### src/rtl/imem_arbiter.sv
// Instruction-memory arbiter: fetch-priority, loader starvation guard and loader burst ownership.
// Latency: grant is combinational, response valid one cycle later; backpressure: the loser is held via o_Stall / no o_LdGnt.
module imem_arbiter #(
    parameter int ADDR_W     = 32,
    parameter int MEM_AW     = 6,
    parameter int STARVE_MAX = 4
) (
    input  logic              i_Clk,
    input  logic              i_Rst_n,
    input  logic              i_FetchReq,
    input  logic [ADDR_W-1:0] i_FetchAddr,
    output logic              o_FetchGnt,
    output logic              o_FetchValid,
    output logic [31:0]       o_FetchInstr,
    output logic              o_FetchMisalign,
    output logic              o_Stall,
    input  logic              i_LdReq,
    input  logic              i_LdWe,
    input  logic              i_LdHold,
    input  logic [ADDR_W-1:0] i_LdAddr,
    input  logic [31:0]       i_LdWData,
    output logic              o_LdGnt,
    output logic              o_LdValid,
    output logic [31:0]       o_LdRData,
    output logic              o_MemEn,
    output logic              o_MemWe,
    output logic [MEM_AW-1:0] o_MemAddr,
    output logic [31:0]       o_MemWData,
    input  logic [31:0]       i_MemRData
);

    typedef enum logic {S_FETCH, S_LOAD} state_t;

    localparam logic [3:0] STARVE_LIM = 4'(STARVE_MAX);

    state_t      state, state_nxt;
    logic [3:0]  starve_cnt, starve_nxt;
    logic        burst;
    logic        fetch_gnt, ld_gnt;
    logic        fetch_pend, ld_pend, fetch_mis_q;
    logic [31:0] fetch_instr_q, ld_rdata_q;

    // Only the word index within the memory is decoded; the rest wraps.
    logic unused_addr_bits;
    assign unused_addr_bits = ^{i_FetchAddr[ADDR_W-1:MEM_AW+2], i_LdAddr[ADDR_W-1:MEM_AW+2], i_LdAddr[1:0]};

    always_comb begin
        fetch_gnt  = 1'b0;
        ld_gnt     = 1'b0;
        starve_nxt = 4'd0;
        // Dropping hold releases the burst in the same cycle, before arbitration.
        burst      = (state == S_LOAD) && i_LdHold;
        if (i_Rst_n) begin
            if (burst) begin
                ld_gnt    = i_LdReq;
                fetch_gnt = i_FetchReq && !i_LdReq;
            end else begin
                fetch_gnt = i_FetchReq && (starve_cnt < STARVE_LIM);
                ld_gnt    = i_LdReq && !fetch_gnt;
            end
        end
        state_nxt = (burst || (ld_gnt && i_LdHold)) ? S_LOAD : S_FETCH;
        if (i_LdReq && !ld_gnt) begin
            starve_nxt = (starve_cnt < STARVE_LIM) ? starve_cnt + 4'd1 : starve_cnt;
        end
    end

    always_ff @(posedge i_Clk or negedge i_Rst_n) begin
        if (!i_Rst_n) begin
            state         <= S_FETCH;
            starve_cnt    <= 4'd0;
            fetch_pend    <= 1'b0;
            ld_pend       <= 1'b0;
            fetch_mis_q   <= 1'b0;
            fetch_instr_q <= 32'd0;
            ld_rdata_q    <= 32'd0;
        end else begin
            state       <= state_nxt;
            starve_cnt  <= starve_nxt;
            fetch_pend  <= fetch_gnt;
            ld_pend     <= ld_gnt && !i_LdWe;
            fetch_mis_q <= fetch_gnt && (i_FetchAddr[1:0] != 2'b00);
            if (fetch_pend) fetch_instr_q <= i_MemRData;
            if (ld_pend)    ld_rdata_q    <= i_MemRData;
        end
    end

    always_comb begin
        o_MemAddr  = '0;
        o_MemWData = 32'd0;
        if (ld_gnt) begin
            o_MemAddr  = i_LdAddr[MEM_AW+1:2];
            o_MemWData = i_LdWData;
        end else if (fetch_gnt) begin
            o_MemAddr  = i_FetchAddr[MEM_AW+1:2];
        end
    end

    assign o_FetchGnt      = fetch_gnt;
    assign o_LdGnt         = ld_gnt;
    assign o_MemEn         = fetch_gnt || ld_gnt;
    assign o_MemWe         = ld_gnt && i_LdWe;
    assign o_Stall         = i_Rst_n && i_FetchReq && !fetch_gnt;
    assign o_FetchValid    = fetch_pend;
    assign o_LdValid       = ld_pend;
    assign o_FetchMisalign = fetch_mis_q;
    // The macro's read port is already a register, so data passes through in the response cycle and is held afterwards.
    assign o_FetchInstr    = fetch_pend ? i_MemRData : fetch_instr_q;
    assign o_LdRData       = ld_pend    ? i_MemRData : ld_rdata_q;

endmodule

### config.mk
export PLATFORM = ihp-sg13g2
export DESIGN_NAME = imem_arbiter
export DESIGN_NICKNAME = d
export VERILOG_FILES = /design/src/rtl/imem_arbiter.sv
export SDC_FILE = /design/constraint.sdc
export NUM_CORES = 1
export LEC_CHECK = 0
export BUFFER_PORTS_ARGS = -buffer_cell sg13g2_buf_1
export CORE_UTILIZATION = 30
export CTS_CLUSTER_DIAMETER = 30
export DETAILED_ROUTE_END_ITERATION = 8
export MAX_ROUTING_LAYER = Metal4
export SYNTH_ARGS = -nofsm -noshare
export SYNTH_HDL_FRONTEND = slang
export SYNTH_SLANG_ARGS = --single-unit
### constraint.sdc
create_clock -name i_Clk -period 0.8 [get_ports i_Clk]
set_input_delay 0.08 -clock i_Clk [delete_from_list [all_inputs] [get_ports i_Clk]]
set_output_delay 0.08 -clock i_Clk [all_outputs]
set_load 0.01 [all_outputs]
== Yosys cells after proc, flatten, opt, wreduce, memory -nomap -nowiden ==
Index checks and enable logic that the tools add are counted.

* Register bits after elaboration: 72
* Bits of input ports: 134
* Output and inout bits: 110
* Word-level logic and storage cells: 41

* $add $sub $neg: 1
* Order comparisons: 1
* Eq/ne operators: 1
* Mux-type cells: 12
* Reductions and logical operators: 19

{| class="wikitable"
|+ Operators by type and width
! cell !! count
|-
| $mux 32 || 3
|-
| $mux 6 || 2
|-
| $logic_and 1x1->1 || 11
|-
| $mux 4 || 2
|-
| $logic_not 1->1 || 5
|-
| $mux 1 || 5
|-
| $add 4x1->4 const B || 1
|-
| $lt 4x3->1 const B || 1
|-
| $logic_or 1x1->1 || 2
|-
| $ne 2x1->1 const B || 1
|-
| $reduce_bool 2->1 || 1
|}

== Longest topological paths before layout ==
Gate-level depths: netlist (run 1).

* Depth in word-level cells: 9
* Gate-level depth with buffers: 7
* Depth with buffers taken out: 4

== Least setup slack after synthesis (run 1) ==
No wires, ideal clock.

* Kind: register to output
* Start: register starve_cnt[3]
* End: output o_MemWData[22]
* Data arrival time: 0.805 ns
* Data required time: 0.720 ns
* Slack: -0.085 ns
* Stages on the path, launching flop included: 8
* Path buffers: 3
* Cells stage by stage: dfrbpq_1 > nor2_2 > nand3_1 > buf_4 > and3_1 > buf_8 > buf_16 > and2_1

* Word-level cells in the longest chain between the ends: 7

{| class="wikitable"
|+ RTL lines
! element !! RTL line !! RTL
|-
| start, declared || 37 || <nowiki>logic [3:0] starve_cnt, starve_nxt;</nowiki>
|-
| start signal, assigned || 79 || <nowiki>starve_cnt <= starve_nxt;</nowiki>
|-
| $lt 4x3->1 || 58 || <nowiki>fetch_gnt = i_FetchReq && (starve_cnt < STARVE_LIM);</nowiki>
|-
| $logic_and 1x1->1 || 58 ||
|-
| $logic_not 1->1 || 59 || <nowiki>ld_gnt = i_LdReq && !fetch_gnt;</nowiki>
|-
| $logic_and 1x1->1 || 59 ||
|-
| $mux 1 || 54 || <nowiki>if (burst) begin</nowiki>
|-
| $mux 1 || 53 || <nowiki>if (i_Rst_n) begin</nowiki>
|-
| net o_LdGnt || 22 || <nowiki>output logic o_LdGnt,</nowiki>
|-
| $mux 32 || 91 || <nowiki>if (ld_gnt) begin</nowiki>
|-
| end, declared || 28 || <nowiki>output logic [31:0] o_MemWData,</nowiki>
|}

The timed path passes the listed nets, and every way through them passes these cells.

== Final worst setup path (run 1) ==
* Start: register state
* End: output o_MemWData[7]

* Word-level cells in the longest chain between the ends: 4

{| class="wikitable"
|+ RTL lines
! element !! RTL line !! RTL
|-
| start, declared || 36 || <nowiki>state_t state, state_nxt;</nowiki>
|-
| start signal, assigned || 78 || <nowiki>state <= state_nxt;</nowiki>
|-
| $logic_and 1x1->1 || 52 || <nowiki>burst = (state == S_LOAD) && i_LdHold;</nowiki>
|-
| $mux 1 || 54 ||
|-
| $mux 1 || 53 ||
|-
| $mux 32 || 91 ||
|}

No other way between the ends.

==> results of run 1 <==
critical path, stage by stage (launching register included):
cell,delay [ns]
dfrbpq_1,0.18
nand2_2,0.05
nand3_1,0.06
and3_2,0.25
buf_8,0.12
and2_1,0.10
buf_2,0.10
per-layer routing:
metal	GRT usage	routed length, um
Metal4	0	80
Metal3	0.116	7400
Metal5	-	0
Metal2	0.172	8320
placed cells by master (no fill, tap or decap), drive strengths merged:
cell           n
dlygate4sd3    4
nand3         13
inv           10
nor2b          3
dfrbpq        72
a21oi          8
xnor2          1
a21o           1
nand2          5
and3           4
xor2           1
buf          324
mux2          65
nor2           5
and2          33
o21ai          1
cells by family (layout without fill, tap and decap cells):
group,Yosys count,in the layout,share of synthesized area
muxes,65,65,0.208
DFF,72,72,0.621
xor gates and xnor gates,2,2,0.00511
and+or+nand+nor,63,63,0.101
buffers and inverters,17,338,0.0485
AOI/OAI and AO/OA,10,10,0.0166
path summary, 6_finish.rpt:
| check | startpoint | endpoint | slack (ns) | cells past startpoint |
|---|---|---|---|---|
| hold / removal | i_MemRData[4] | fetch_instr_q[4]$_DFF_PN0_ | -0.03 | 2 |
| min in group asynchronous | i_Rst_n | fetch_instr_q[31]$_DFF_PN0_ | 0.28 | 3 |
| setup reg to reg | state$_DFF_PN0_ | o_FetchMisalign$_DFF_PN0_ | -0.15 | 6 |
| setup / recovery | state$_DFF_PN0_ | o_MemWData[7] | -0.47 | 6 |
| max in group asynchronous | i_Rst_n | ld_rdata_q[6]$_DFF_PN0_ | 0.27 | 4 |
| hold reg to reg | starve_cnt[2]$_DFFE_PN0P_ | starve_cnt[2]$_DFFE_PN0P_ | 0.32 | 2 |
state kept, by name (all words and copies together) (netlist names):
signal / count
o_LdValid: 1
fetch_instr_q: 32
ld_rdata_q: 32
state: 1
o_FetchValid: 1
o_FetchMisalign: 1
starve_cnt: 4
through the flow:
stage | std cells | util | power [uW] | setup slack [ns] | TNS (ns)
after floorplan | 229 | - | 6570 | -0.0774 | -7.79
after global placement | 451 | 0.394 | 7290 | -0.202 | -9.69
after detailed placement | 451 | 0.394 | 7330 | -0.224 | -11.29
after CTS | 533 | 0.473 | 10300 | -0.454 | -36.55
after global routing | 550 | 0.488 | 10800 | -0.576 | -45.20
final | 550 | 0.488 | 10400 | -0.470 | -34.75
area by class of cell:
type                    instances  area (um^2)  area share
repair buffers                311         3230       0.354
inverters                       2         10.9     0.00119
clock buffers                  17          392      0.0430
multi-input cells             140         1900       0.209
clock inverters                 8         43.5     0.00478
flip-flops and latches         72         3530       0.388
power by group through the flow:
| stage | logic (uW) | clock network, uW | registers [uW] |
|---|---|---|---|
| floorplan | 785 | 0 | 5780 |
| global route | 2240 | 2730 | 5830 |
| detailed placement | 1500 | 0 | 5830 |
| finish | 2060 | 2500 | 5790 |
| CTS | 1950 | 2560 | 5790 |
| global placement | 1480 | 0 | 5810 |
repair_timing:
item / in CTS / in global routing
resized for setup: 146 / 21
pin swaps: 12 / 12
endpoints found under the hold margin: 23 / 20
setup buffers: 54 / 18
setup endpoints to repair: 116 / 116
==> flow_summary.ini, run 1 <==
[outcome]
status = finished with violations
failed_checks = hold timing, fanout limit, setup timing

[flow_run]
drv_cap = 0

[pwr]
cell_internal_pwr_uw = 8380
p_clk_frac = 0.242
static-leakage-power_uw = 0.685
power.density_nw_per_um2 = 1140
p_seq_frac = 0.559
switching_power_uw = 1980
ir_drop_mv = 9.69
switching_share = 0.191
share_comb_of_total_power = 0.199

[final_layout]
n_fill_cell = 1035
drive_gt1_frac = 0.325
finalInstanceArea_um2 = 9110
area_growth_pct = 60.4
layout.nets = 678
n_antenna_cell = 0

[detailed_routing]
drt-total-wl_um = 15800
first_pass_iters = 4
routed_via_density = 5.17
drt_iter0_markers = 102
vias = 2842
drc_errors = 0
detail-route-antenna-nets = 0
post_drt_wl_per_cell_um = 28.7

[yosys]
ys.warnings.count = 1
yosysTopAreaCell = dfrbpq_1
syn_area_um2 = 5680
synth_most_common_cell = dfrbpq_1
synth_common_cells = dfrbpq_1, mux2_1, and2_1, nand3_1
synth_area_leaders = dfrbpq_1, mux2_1, and2_1, buf_16, nand3_1
syn_inst = 229
yosys_most_used_dff = dfrbpq_1
synth_top_area_share = 0.621
netlist-cell-type-count = 22
synth_fp_nets = 363
ys_ff_latch = 72
avgSynthCellArea_um2 = 24.8
ys_seq_area_frac = 0.621

[clock_network]
hold_buffers = 4
clkSinkCount = 72
htree_levels = 4
clk_latency_ns = 0.33
clockBufferDepth = 2
cts_tree = done
path_clk_slew_ns = 0.03
root_buffer = buf_4
numCtsBuffers = 17

[grt]
grtUsageTotal = 0.0978
grt_pass1_wl_um = 23000
antenna_found_initial = 0
grt_pass1_vias = 3117
grt_start_max_net_pins = 17
grt_overflow = 0

[timing]
max-slew-margin-rel = 0.924
drv_slew = 0
max_freq_mhz = 787
fin_ws_ns = -0.470
drv_fanout = 1
tightest_slew_ns = 0.190
period_share = 1.59
rsz0062_at_grt = yes
setup_viol_count_final = 121
finalHoldViolations = 19
fin_skew_ns = 0.00211
hold_ws_ns = -0.0317
fin_crit_ns = 1.27

[floorplan]
initial_core_util = 0.304
dieArea_um2 = 29800
pin_count = 244
fp.dieW_um = 173
design.core.area_um2 = 18700
n_tap_cell = 0
fp.dieH_um = 173
fp-row-count = 36

[placed_design]
gp_congestion = 0.818
placed_cell_area_um2 = 7360
dpl.hpwl_um = 11800
io_buffers = 193

[min_path]
hold_class = input port to flip-flop

[critical_path]
crit_path_end_kind = output pin
cp_data_required_time_ns = 0.72
worstPathArrival_ns = 1.19
critPathLaunchType = flip-flop
worstSetupPathType = flip-flop to output pin
path_max_fanout = 8
Power figures use the tool's default switching activity.
==> inputs of run 2 (changes only) <==
==> constraint.sdc (replaced) <==
create_clock -name i_Clk -period 0.8 [get_ports i_Clk]
set_input_delay 0.12 -clock i_Clk [delete_from_list [all_inputs] [get_ports i_Clk]]
set_output_delay 0.12 -clock i_Clk [all_outputs]
set_load 0.01 [all_outputs]
==> run 2 against run 1 <==
Compared with the run above: the run ends with fanout limit, setup timing unresolved; highest routed layer unchanged; largest cell class is now buffers; global-route usage increased by 0.051 points; cell count increased by 1.6%; worst setup slack got worse by 0.052 ns; first-iteration DRC count increased by 56%; core utilization increased by 1.8 points; critical endpoint is now o_MemWData[25].
==> flow_summary.ini, run 2 (synthesis gave the netlist of run 1 again) <==
[outcome]
status = finished with violations
failed_checks = fanout limit, setup timing

[floorplan]
dieArea_um2 = 29800
initial_core_util = 0.304
fp.dieH_um = 173
pin_count = 244
fp.dieW_um = 173
fp-row-count = 36
n_tap_cell = 0
design.core.area_um2 = 18700

[placed_design]
dp_slack_ns = -0.507
placed_cell_area_um2 = 7560
placed_cells = 472
dpl.hpwl_um = 12000
gp_congestion = 0.793
io_buffers = 193

[clock_network]
path_clk_slew_ns = 0.03
htree_levels = 4
numCtsBuffers = 17
clkSinkCount = 72
clk_latency_ns = 0.33
cts_tree = done
clockBufferDepth = 2
root_buffer = buf_4

[critical_path]
worstSetupPathType = flip-flop to output pin
worstPathArrival_ns = 1.20
cp_data_required_time_ns = 0.68
path_max_fanout = 8
rrSetupSlack_ns = -0.15
critPathLaunchType = flip-flop
crit_path_end_kind = output pin

[min_path]
hold_class = input port to flip-flop

[grt]
grt_start_max_net_pins = 17
antenna_found_initial = 0
grtUsageTotal = 0.0983
grt_pass1_vias = 3149
grt_overflow = 0
grt_pass1_wl_um = 23000

[final_layout]
n_antenna_cell = 0
final_common_cell = buf_1
final_cell_count_no_fill = 559
finalInstanceArea_um2 = 9450
drive_gt1_frac = 0.338
utilization = 0.506
reg_top3 = fetch_instr_q x32, ld_rdata_q x32, starve_cnt x4
layout_common_cells = buf_1, buf_2, dfrbpq_1, mux2_1, buf_8
n_fill_cell = 1028
layout.nets = 687
area_growth_pct = 66.3

[timing]
max-slew-margin-rel = 0.920
setup_viol_count_final = 124
drv_slew = 0
drv_fanout = 1
fin_skew_ns = 0.00151
rsz0062_at_grt = yes
period_share = 1.65
finalHoldViolations = 0
fin_ws_ns = -0.522
tightest_slew_ns = 0.200
max_freq_mhz = 756
fin_crit_ns = 1.32

[detailed_routing]
drc_errors = 0
drt_iter0_markers = 159
post_drt_wl_per_cell_um = 28.4
vias = 2798
metal2_length_um = 8400
detail-route-antenna-nets = 0
drt-total-wl_um = 15900
route.metal3.wl_um = 7340
first_pass_iters = 4
routed_via_density = 5.01
metal4_length_um = 146

[pwr]
power.density_nw_per_um2 = 1100
ir_drop_mv = 10.5
fin_total_pwr_uw = 10400
static-leakage-power_uw = 0.671

[flow_run]
drv_cap = 0
[run 2: critical path, cell delays in order, from the launching register on]
cell,delay [ns]
dfrbpq_2,0.19
nor2_2,0.06
nand3_1,0.12
and3_2,0.17
buf_8,0.10
buf_8,0.07
and2_1,0.07
buf_2,0.08
[run 2: repair_timing]
item                                   4_1_cts  5_1_grt
setup buffers                               57       21
setup endpoints to repair                  124      139
pin swaps                                    4        8
hold buffers                                 3        1
resized for setup                          142       46
endpoints found under the hold margin       12       11
[run 2: final cells by class]
type                    instances  area (um^2)  share of cell area
multi-input cells             140         1890               0.200
repair buffers                320         3580               0.378
clock inverters                 8         43.5             0.00461
inverters                       2         10.9             0.00115
flip-flops and latches         72         3530               0.374
clock buffers                  17          392              0.0415
[run 2: where the power goes]
group	internal, uW	switching [uW]
clock	1530	974
combinational	1230	898
sequential	5670	123
[run 2: per-stage QoR]
step	setup TNS, ns	hold slack (ns)
after floorplan	-2.91	0.173
after global placement	-14.96	0.255
after detailed placement	-18.18	0.257
after CTS	-41.31	-0.0107
after global routing	-50.81	-0.0178
final	-41.05	0.00369
[run 2: final timing paths]
check | startpoint | to | cells after the start
max | starve_cnt[2]$_DFFE_PN0P_ | o_MemWData[25] | 7
min | i_MemRData[6] | ld_rdata_q[6]$_DFF_PN0_ | 2
min reg2reg | starve_cnt[2]$_DFFE_PN0P_ | starve_cnt[2]$_DFFE_PN0P_ | 2
min in group asynchronous | i_Rst_n | o_FetchValid$_DFF_PN0_ | 2
max reg2reg | state$_DFF_PN0_ | o_FetchMisalign$_DFF_PN0_ | 6
max in group asynchronous | i_Rst_n | fetch_instr_q[26]$_DFF_PN0_ | 4
[run 2: routing by layer]
layer | GRT usage | vias up | part of all wire
Metal5 | - | - | 0
Metal4 | 0 | 0 | 0.0092
Metal3 | 0.118 | 32 | 0.46
Metal2 | 0.171 | 1266 | 0.53
Metal1 | - | 1500 | -
==> inputs of run 3 (changes only) <==
- SKIP_LAST_GASP: default -> 1
- clock period: 0.8 -> 1.33 ns (I/O delays scaled with it)
==> run 3 against run 2 <==
Compared with the run above: the flow still finishes with violations (fanout limit, setup timing); global-route usage fell by 0.37 points; first-iteration DRC count fell by 11%; sequential cell count did not move; core utilization fell by 7.3 points; critical endpoint is now o_MemWData[1]; total power fell by 43%; routed wire length fell by 7.3%; die area did not move; design area fell by 14%.
==> flow_summary.ini, run 3 (synthesis gave the netlist of run 1 again) <==
[timing]
fin_ws_ns = -0.0664
hold_ws_ns = 0.0433
max-slew-margin-rel = 0.907
period_share = 1.05
setup_viol_count_final = 39
fin_crit_ns = 1.40
fin_skew_ns = 0.00301
finalHoldViolations = 0
max_freq_mhz = 716
tightest_slew_ns = 0.234
drv_slew = 0
drv_fanout = 1
rsz0062_at_grt = yes

[outcome]
status = finished with violations
failed_checks = fanout limit, setup timing

[critical_path]
reg2reg_to = o_FetchMisalign$_DFF_PN0_
cp-endpoint = o_MemWData[1]
crit_path_end_kind = output pin
cp_data_required_time_ns = 1.13
r2r-start = starve_cnt[3]$_DFFE_PN0P_
worstPathArrival_ns = 1.20
slowest_stage = dfrbpq_2
cpMostUsedCell = buf_8
path_max_fanout = 5
path_cells = nor2_2 > nand3_1 > and3_2 > buf_8 > buf_8 > and2_1 > buf_2
r2r_cells = 5
worstSetupPathType = flip-flop to output pin
rrSetupSlack_ns = 0.41
startpoint = starve_cnt[3]$_DFFE_PN0P_
critPathLaunchType = flip-flop
critPathMaxStageDelay_ns = 0.18

[grt]
grt_pass1_vias = 2929
grtUsageTotal = 0.0945
antenna_found_initial = 0
grt_pass1_wl_um = 21900
grt_overflow = 0
grt_start_max_net_pins = 17

[floorplan]
design.core.area_um2 = 18700
fp-row-count = 36
pin_count = 244
n_tap_cell = 0
fp.dieW_um = 173
fp.dieH_um = 173
dieArea_um2 = 29800
initial_core_util = 0.304

[detailed_routing]
metal4_length_um = 152
drc_errors = 0
post_drt_wl_per_cell_um = 30.1
drt_iter0_markers = 142
vias = 2593
route.metal3.wl_um = 7250
routed_via_density = 5.30
metal2_length_um = 7310
detail-route-antenna-nets = 0
first_pass_iters = 4
drt-total-wl_um = 14700

[clock_network]
clockBufferDepth = 2
root_buffer = buf_4
htree_levels = 4
clk_latency_ns = 0.33
clkSinkCount = 72
path_clk_slew_ns = 0.03
numCtsBuffers = 17
cts_tree = done

[placed_design]
io_buffers = 193
placed_cell_area_um2 = 7180
gp_congestion = 0.798
dpl.hpwl_um = 11500

[pwr]
static-leakage-power_uw = 0.724
power.density_nw_per_um2 = 730
ir_drop_mv = 4.13

[final_layout]
n_antenna_cell = 0
drive_gt1_frac = 0.184
layout.nets = 617
layout_common_cells = buf_1, dfrbpq_1, mux2_1, buf_2, and2_1
finalInstanceArea_um2 = 8080
final_common_cell = buf_1
area_growth_pct = 42.2
reg_top3 = fetch_instr_q x32, ld_rdata_q x32, starve_cnt x4

[min_path]
min_from = i_FetchAddr[1]
hold_depth = 3
hold_class = input port to flip-flop

[flow_run]
drv_cap = 0
## run 3: cell count changes in the layout (fill, tap and decap cells not counted), sizes merged
| cell | change |
|---|---|
| dlygate4sd3 | -3 |
| buf | -67 |
## run 3: power by group
group          total (uW)  switching [uW]  internal, uW
combinational         920             456           464
sequential           3480            68.4          3410
clock                1500             577           924
## run 3: worst max-delay path, delay by kind of cell (launching register included)
kind	cells	cell delay, ns
buffers and inverters	3	0.26
and+or+nand+nor	4	0.42
DFF	1	0.18
## run 3: layout make-up
cell class	instances	area [um^2]
clock buffer	17	392
clock inverter	8	43.5
fill	1109	10600
inverter	2	10.9
multi-input combinational	140	1890
sequential	72	3530
timing repair buffer	250	2210
## run 3: worst min path at each step
| stage | end |
|---|---|
| after floorplan | o_LdValid$_DFF_PN0_ |
| after global placement | starve_cnt[2]$_DFFE_PN0P_ |
| after detailed placement | starve_cnt[2]$_DFFE_PN0P_ |
| after CTS | o_FetchMisalign$_DFF_PN0_ |
| after global routing | o_FetchMisalign$_DFF_PN0_ |
| final | o_FetchMisalign$_DFF_PN0_ |
## run 3: what timing repair did
action / in CTS / in global routing
pin swaps: 26 / 9
hold buffers: 1 / 0
setup endpoints to repair: 82 / 45
setup buffers: 11 / 5
hold endpoints to repair: 1 / 0
gates resized for setup: 61 / 11
## run 3: layer usage
| metal | up-vias | share of wire | GRT usage |
|---|---|---|---|
| Metal2 | 1193 | 0.50 | 0.161 |
| Metal4 | 0 | 0.010 | 0 |
| Metal1 | 1363 | - | - |
| Metal3 | 37 | 0.49 | 0.116 |
| Metal5 | - | 0 | - |
## run 3: metrics by stage
stage,total power [uW],instances,util,setup slack (ns),TNS (ns)
6_report,5900,489,0.432,-0.0664,-1.80
3_5_place_dp,4380,447,0.385,0.0967,0
4_1_cts,5950,484,0.426,-0.0777,-2.28
5_1_grt,6160,489,0.432,-0.184,-6.88
3_3_place_gp,4360,447,0.385,0.121,0
2_1_floorplan,3950,229,-,0.315,0
